## src/rtl/rob_id_allocator.sv

```systemverilog
// Circular ROB ID allocator: offers the next ALLOC_W free IDs, frees the oldest on retire, and flushes.
// Optional occupancy/stall statistics are built when ROB_ALLOC_STATS_EN is defined.
module rob_id_allocator #(
  parameter int unsigned ENTRIES = 32,
  parameter int unsigned ID_W    = 5,
  parameter int unsigned ALLOC_W = 4,
  parameter int unsigned RET_W   = 4,
  parameter int unsigned CNT_W   = 6
) (
  input  logic                    clk,
  input  logic                    rst,
  input  logic [2:0]              alloc_take,
  input  logic [2:0]              retire_cnt,
  input  logic                    flush,
  output logic [ALLOC_W*ID_W-1:0] rob_ids,
  output logic [ALLOC_W-1:0]      rob_ids_valid,
  output logic [CNT_W-1:0]        free_count,
  output logic [ID_W-1:0]         head_id,
  output logic                    empty,
  output logic                    full,
  output logic                    err,
  output logic [15:0]             stat_stall,
  output logic [CNT_W-1:0]        stat_peak
);

  localparam int unsigned STAT_W = 16;

  logic [ID_W-1:0]  head_q, head_d;
  logic [ID_W-1:0]  tail_q, tail_d;
  logic [CNT_W-1:0] occ_q, occ_d;
  logic             err_q, err_d;

  logic [CNT_W-1:0] free_cnt;
  logic [CNT_W-1:0] take_req, take_lim, take_eff;
  logic [CNT_W-1:0] ret_req, ret_lim, ret_eff;
  logic             take_bad, ret_bad;

  // Clamp requests against pre-edge state; anything over the limit is a protocol error.
  always_comb begin
    free_cnt = CNT_W'(ENTRIES) - occ_q;
    take_req = CNT_W'(alloc_take);
    ret_req  = CNT_W'(retire_cnt);
    take_lim = (free_cnt < CNT_W'(ALLOC_W)) ? free_cnt : CNT_W'(ALLOC_W);
    ret_lim  = (occ_q < CNT_W'(RET_W)) ? occ_q : CNT_W'(RET_W);
    take_bad = take_req > take_lim;
    ret_bad  = ret_req > ret_lim;
    take_eff = take_bad ? take_lim : take_req;
    ret_eff  = ret_bad ? ret_lim : ret_req;
  end

  // Next state; flush discards everything outstanding and ignores take/retire.
  always_comb begin
    head_d = head_q;
    tail_d = tail_q;
    occ_d  = occ_q;
    err_d  = err_q;
    if (flush) begin
      occ_d  = '0;
      head_d = tail_q;
    end else begin
      tail_d = tail_q + ID_W'(take_eff);
      head_d = head_q + ID_W'(ret_eff);
      occ_d  = occ_q + take_eff - ret_eff;
      err_d  = err_q | take_bad | ret_bad;
    end
  end

  always_ff @(posedge clk or posedge rst) begin
    if (rst) begin
      head_q <= '0;
      tail_q <= '0;
      occ_q  <= '0;
      err_q  <= 1'b0;
    end else begin
      head_q <= head_d;
      tail_q <= tail_d;
      occ_q  <= occ_d;
      err_q  <= err_d;
    end
  end

  // Output decode from registered state only.
  always_comb begin
    rob_ids       = '0;
    rob_ids_valid = '0;
    for (int i = 0; i < int'(ALLOC_W); i++) begin
      rob_ids[i*ID_W +: ID_W] = tail_q + ID_W'(i);
      rob_ids_valid[i]        = CNT_W'(i) < free_cnt;
    end
  end

  assign free_count = free_cnt;
  assign head_id    = head_q;
  assign empty      = occ_q == '0;
  assign full       = occ_q == CNT_W'(ENTRIES);
  assign err        = err_q;

`ifdef ROB_ALLOC_STATS_EN
  logic [STAT_W-1:0] stall_q;
  logic [CNT_W-1:0]  peak_q;

  // Stats survive flush; only reset clears them.
  always_ff @(posedge clk or posedge rst) begin
    if (rst) begin
      stall_q <= '0;
      peak_q  <= '0;
    end else begin
      if (!flush && (free_cnt < CNT_W'(ALLOC_W)) && (stall_q != {STAT_W{1'b1}}))
        stall_q <= stall_q + STAT_W'(1);
      if (occ_d > peak_q)
        peak_q <= occ_d;
    end
  end

  assign stat_stall = stall_q;
  assign stat_peak  = peak_q;
`else
  assign stat_stall = '0;
  assign stat_peak  = '0;
`endif

endmodule

```

## config.mk

```make
export PLATFORM = asap7
export DESIGN_NAME = rob_id_allocator
export DESIGN_NICKNAME = d
export VERILOG_FILES = /design/src/rtl/rob_id_allocator.sv
export SDC_FILE = /design/constraint.sdc
export NUM_CORES = 1
export LEC_CHECK = 0
export ABC_AREA = 1
export BUFFER_PORTS_ARGS = -buffer_cell BUFx4_ASAP7_75t_R
export CAP_MARGIN = 15
export CELL_PAD_IN_SITES_DETAIL_PLACEMENT = 0
export CELL_PAD_IN_SITES_GLOBAL_PLACEMENT = 2
export CORE_UTILIZATION = 34
export CORNER = BC
export DETAILED_ROUTE_END_ITERATION = 8
export PLACE_DENSITY_LB_ADDON = 0.08
export SLEW_MARGIN = 10
export SYNTH_ARGS = -nofsm -noshare
export SYNTH_HDL_FRONTEND = slang
export SYNTH_SLANG_ARGS = --single-unit
export TNS_END_PERCENT = 20
```

## constraint.sdc

```tcl
# times in ps, capacitances in fF
create_clock -name clk -period 1300 [get_ports clk]
set_input_delay 195 -clock clk [delete_from_list [all_inputs] [get_ports clk]]
set_output_delay 195 -clock clk [all_outputs]
set_load 3 [all_outputs]
```

==> flow_summary.yaml, run 1 <==
finish:
  multi_input_comb_area_um2: 16.29
  fin_area_um2: 33.24
  num_antenna_cells: 0
  nets: 305
  num-fill-cells: 470
  regArea_um2: 6.444
  areaGrowthSynthToFinish_pct: 22.98
  drive_above_1_share_pct: 32.06
sta:
  rsz0062_at_grt: "no"
  fin_crit_ps: 486.1
  slew_headroom_pct: 65.78
  period_share_pct: 37.39
  final_hold_viol_count: 0
  setup_tns_ps: 0
  finalSetupViolations: 0
  report.final.slew_viol_count: 0
  skew_ps: 3.095
  worst_slew_pin_slew_ps: 109.5
  max_freq_mhz: 2057
power_and_ir_drop:
  leakagePower_nw: 18.33
  vdd_drop_max_uv: 1655
  powerDensity_nw_per_um2: 9126
placement:
  port_buffers: 46
  place_congestion: 0.5123
  dp_hpwl_um: 456.2
  dpl-instance-area_um2: 32.95
clock_network:
  post_cts_resized: 0
  cts_tree: "built"
  cts_buffers: 3
  path_clk_slew_ps: 23
  clockBufferDepth: 2
  cts.sink_count: 17
  cts_htree_levels: 1
  insertion_delay_ps: 33
  cts_root_buf: "BUFx2"
  cts_hold_buffers: 0
  postCtsSetupBuffers: 0
grt:
  grt-ovfl-total: 0
  gr-usage-all-layers_pct: 5.450
  grt_max_degree: 18
  first_global_vias: 1819
  grt_pass1_wl_um: 851
status:
  outcome: "completed"
run:
  timing.max_cap.violations: 0
logic_synthesis:
  yosys_warnings: 1
  syn_inst: 230
  yosysSeqAreaShare_pct: 23.84
  mappedNetlistArea_um2: 27.03
  syn_area_per_cell_um2: 0.1175
  ys_ff_latch: 17
  synth_cell_type_count: 26
detailed_routing:
  drt.antenna.violating_nets: 0
  wl_per_cell_um: 1.464
  drt-total-wl_um: 514
  num_vias: 1840
  post-route-drc-count: 0
  avgViaCountPerCell: 5.242
  drtPass1Iterations: 2
  drtIter0Drc: 15
floorplan:
  fp.dieW_um: 10.92
  initial_core_util_pct: 35.33
  coreArea_um2: 76.52
  die_h_um: 10.92
  num_io_pins: 69
  rows: 32
  dieArea_um2: 119.2
setup_path:
  start_kind: "primary input"
  critPathMaxFanout: 3
  worstPathRequired_ps: 1319
  path_class: "in -> reg"
  cp-end-kind: "flop"
  worst_ep_arrival_time_ps: 505
min_path:
  hold_path_class: "reg -> reg"
==> cells in the mapped netlist (all sizes together) <==
cell type	number	area [µm²]
OA211	1	0.1166
NOR3	1	0.1604
OA21	4	0.4082
XOR2	14	2.245
TIELO	1	0.04374
AND2	6	0.5249
XNOR2	4	0.6415
TIEHI	1	0.04374
NAND2	23	2.362
NOR2	26	2.391
AOI21	11	1.283
AND3	5	0.4374
OAI21	16	1.866
DFFASRHQN	17	6.444
INV	43	1.954
NAND3	5	0.9331
AO21	13	1.137
FA	8	1.633
OAI22	1	0.1458
BUF	30	2.260
==> cell type report <==
cell class	count	share of cell area [%]
well taps	64	5.614
multi-input cells	138	48.99
tie cells	39	5.132
clock buffers	4	0.8772
repair buffers	46	14.12
inverters	43	5.877
flip-flops and latches	17	19.39
==> state kept, by name, indices dropped and copies added (netlist names) <==
name,flops
occ_q,6
head_id,5
err,1
tail_q,5
==> cell usage in the layout, fill, tap and decap left out, types with 2 or more instances in the layout <==
cell	instances
BUFx2	4
INVx1	39
AOI21x1	11
XOR2x2	14
NOR2x1	24
AND2x2	6
BUFx4	46
OA21x2	4
AO21x1	13
NOR2x2	2
FAx1	8
TIEHIx1	17
OAI21x1	16
INVx2	3
NAND2x2	6
NAND2x1	17
TIELOx1	22
DFFASRHQNx1	17
XNOR2x2	4
AND3x1	5
NAND3x1	4
==> critical path, stage by stage <==
cell	delay (ps)
BUFx4	18
INVx1	13
AOI21x1	10
OAI21x1	22
NAND2x2	13
OAI21x1	7
OA21x2	23
FAx1	62
INVx1	24
FAx1	19
INVx1	14
FAx1	15
INVx1	13
FAx1	20
NAND3x1	17
AND3x1	20
==> cells by family (layout without fill, tap and decap cells) <==
group,after synthesis,after routing,share of synthesized area (%)
AO/OA/AOI/OAI,46,46,18.34
flip-flops,17,17,23.84
adder cells (fa/ha/maj),8,8,6.041
AND/OR/NAND/NOR,66,66,25.19
other,2,39,0.3236
buffers and inverters,73,93,15.59
XOR/XNOR,18,18,10.68
==> where the power goes <==
part / internal (mW) / total (mW) / switching (mW) / leakage [nW]
Clock: 0.00411 / 0.0103 / 0.00619 / 0.174
Sequential: 0.0325 / 0.0493 / 0.0168 / 1.96
Combinational: 0.115 / 0.244 / 0.128 / 16.2
==> final timing paths <==
check,end,from,depth (start not counted),slack (ps)
worst max-delay path,occ_q[4]$_DFF_PP0_,alloc_take[0],16,814
worst min-delay path,err$_DFFE_PP0N_,err$_DFFE_PP0N_,1,37
worst max register to register,occ_q[4]$_DFF_PP0_,occ_q[0]$_DFF_PP0_,20,826
worst min register to register,err$_DFFE_PP0N_,err$_DFFE_PP0N_,1,37
max in group asynchronous,head_id[1]$_DFF_PP0_,rst,2,1092
min in group asynchronous,head_id[4]$_DFF_PP0_,rst,2,190
==> routing by layer <==
metal	vias to the layer above	routed length (µm)	track usage, %
M2	966	208	12.18
M1	731	-	-
M6	0	0	0
M4	45	35	2.140
M3	98	238	10.42
M7	-	0	0
M5	0	31	1.944
==> stage by stage <==
stage | hold slack, ps | std cells | utilization [%] | power (mW) | setup WS (ps)
6_report | 37.19 | 351 | 43.45 | 0.3034 | 813.9
5_1_grt | 39.38 | 351 | 43.45 | 0.3175 | 798.0
4_1_cts | 37.78 | 351 | 43.45 | 0.3075 | 812.9
3_5_place_dp | 37.57 | 347 | 43.06 | 0.2970 | 778.0
3_3_place_gp | 37.21 | 347 | 43.06 | 0.2969 | 784.0
2_1_floorplan | 35.93 | 267 | - | 0.2386 | 818.8
Power figures use the tool's default switching activity.
==> inputs of run 2 (changes only) <==
- CORE_UTILIZATION: 34 -> 28
- clock period: 1300 -> 410 ps (I/O delays scaled with it)
==> flow_summary.yaml, run 2 (same netlist as run 1, synthesis figures left out) <==
finish:
  drive_above_1_share_pct: 36.84
  fin_util_pct: 36.96
  nets: 322
  num_antenna_cells: 0
  layout_commonest_cell: "BUFx4"
  final_cell_mix: "46 x BUFx4, 38 x INVx1, 23 x NOR2x1, 22 x TIELOx1"
  areaGrowthSynthToFinish_pct: 29.88
  num-fill-cells: 538
  regArea_um2: 6.444
  largest_reg_flops: 6
  multi_input_comb_area_um2: 16.40
  fin_area_um2: 35.11
  instances_no_fill: 376
  regMostFlops: "occ_q"
detailed_routing:
  wl_per_cell_um: 1.543
  drtPass1Iterations: 3
  drt.antenna.violating_nets: 0
  num_vias: 1945
  drtIter0Drc: 22
  drt-total-wl_um: 580
  avgViaCountPerCell: 5.173
  post-route-drc-count: 0
clock_network:
  clockBufferDepth: 2
  cts_tree: "built"
  cts_htree_levels: 1
  cts_root_buf: "BUFx2"
  path_clk_slew_ps: 23
  cts_buffers: 3
  insertion_delay_ps: 34
  cts.sink_count: 17
sta:
  finalSetupViolations: 0
  skew_ps: 2.794
  slew_headroom_pct: 65.65
  whs_ps: 37.81
  period_share_pct: 96.04
  worst_slew_pin_slew_ps: 109.9
  max_freq_mhz: 2540
  fin_crit_ps: 393.8
  report.final.slew_viol_count: 0
  final_hold_viol_count: 0
run:
  timing.max_cap.violations: 0
floorplan:
  dieArea_um2: 139.8
  rows: 36
  die_h_um: 11.83
  fp.dieW_um: 11.83
  initial_core_util_pct: 28.45
  num_io_pins: 69
  coreArea_um2: 95.00
power_and_ir_drop:
  powerDensity_nw_per_um2: 29110
  power_mw: 1.022
  leakagePower_nw: 20.05
  vdd_drop_max_uv: 5558
setup_path:
  r2r_cells: 20
  r2r_start: "occ_q[0]$_DFF_PP0_"
  r2r_setup_slack_ps: 16
  start_kind: "flop"
  path_class: "reg -> reg"
  critPathMaxFanout: 4
  rr_endpoint: "occ_q[4]$_DFF_PP0_"
  worstPathRequired_ps: 434
  cp-end-kind: "flop"
  worst_ep_arrival_time_ps: 417
grt:
  first_global_vias: 1894
  grt-ovfl-total: 0
  gr-usage-all-layers_pct: 5.116
  grt_max_degree: 18
  grt_pass1_wl_um: 909
placement:
  dp_hpwl_um: 495.9
  dp.cells: 367
  port_buffers: 46
  place_congestion: 0.5170
  dpl-instance-area_um2: 34.26
min_path:
  hold_depth: 1
  holdCritStartpoint: "err$_DFFE_PP0N_"
  hold_path_class: "reg -> reg"
  hold-path-endpoint: "err$_DFFE_PP0N_"
status:
  outcome: "completed"
==> run 2: cell count changes in the layout (fill, tap and decap cells not counted) <==
cell	change
INVx3	+1
NOR2x1	-1
NAND2x1	-1
NOR2x2	+1
NAND2x2	+1
BUFx3	+17
INVx1	-1
==> run 2: worst max-delay path by stage <==
stage                       startpoint                 end  slack, ps  cells after the start
floorplan           occ_q[1]$_DFF_PP0_  occ_q[4]$_DFF_PP0_        -15                     20
global placement    occ_q[2]$_DFF_PP0_  occ_q[4]$_DFF_PP0_          9                     20
detailed placement  occ_q[2]$_DFF_PP0_  occ_q[4]$_DFF_PP0_          5                     20
CTS                 occ_q[2]$_DFF_PP0_  occ_q[4]$_DFF_PP0_          2                     20
global route        occ_q[2]$_DFF_PP0_  occ_q[4]$_DFF_PP0_       -0.5                     20
finish              occ_q[0]$_DFF_PP0_  occ_q[4]$_DFF_PP0_         16                     20
==> run 2: report_power, final <==
part / switching [mW] / internal, mW / total [mW] / leakage [nW]
clock network: 0.0208 / 0.0131 / 0.0338 / 0.174
logic: 0.433 / 0.408 / 0.841 / 17.9
registers: 0.0443 / 0.103 / 0.147 / 1.96
total: 0.498 / 0.524 / 1.02 / 20.0
==> run 2: layout make-up <==
cell class	instances	area share, %
multi-input combinational	138	46.72
sequential	17	18.36
timing repair buffer	63	17.61
tap	72	5.980
inverter	43	5.648
tie	39	4.859
clock buffer	4	0.8306
==> run 2: what timing repair did <==
item | in CTS | in global routing
setup buffers | 0 | 5
hold buffers | 0 | 0
setup endpoints to repair | 0 | 2
gates resized for setup | 0 | 2
hold endpoints to repair | 0 | 0
==> run 2: critical path: stages (launching register included) <==
cell	delay [ps]
DFFASRHQNx1	57
NAND2x2	19
NOR2x2	12
NAND2x1	16
NAND2x2	13
NAND2x2	13
NOR2x2	14
AOI21x1	12
OAI21x1	14
NAND2x2	14
OAI21x1	9
OA21x2	17
FAx1	38
INVx1	15
FAx1	18
INVx1	12
FAx1	17
INVx1	12
FAx1	24
AO21x1	17
AND3x1	17
==> run 2: through the flow <==
step	worst slack (ps)	setup TNS (ps)
global placement	9.127	0
floorplan	-14.98	-23.18
finish	16.24	0
CTS	2.495	0
detailed placement	4.920	0
global route	-0.5449	-0.5449
==> run 2: routing by layer <==
metal  routed length [µm]  track usage, %  vias to the layer above
M3                    261           10.02                      112
M4                     47           1.745                       40
M1                      -               -                      766
M2                    236           11.37                     1027
M6                      0               0                        0
M5                     34           1.928                        0
M7                      0               0                        -
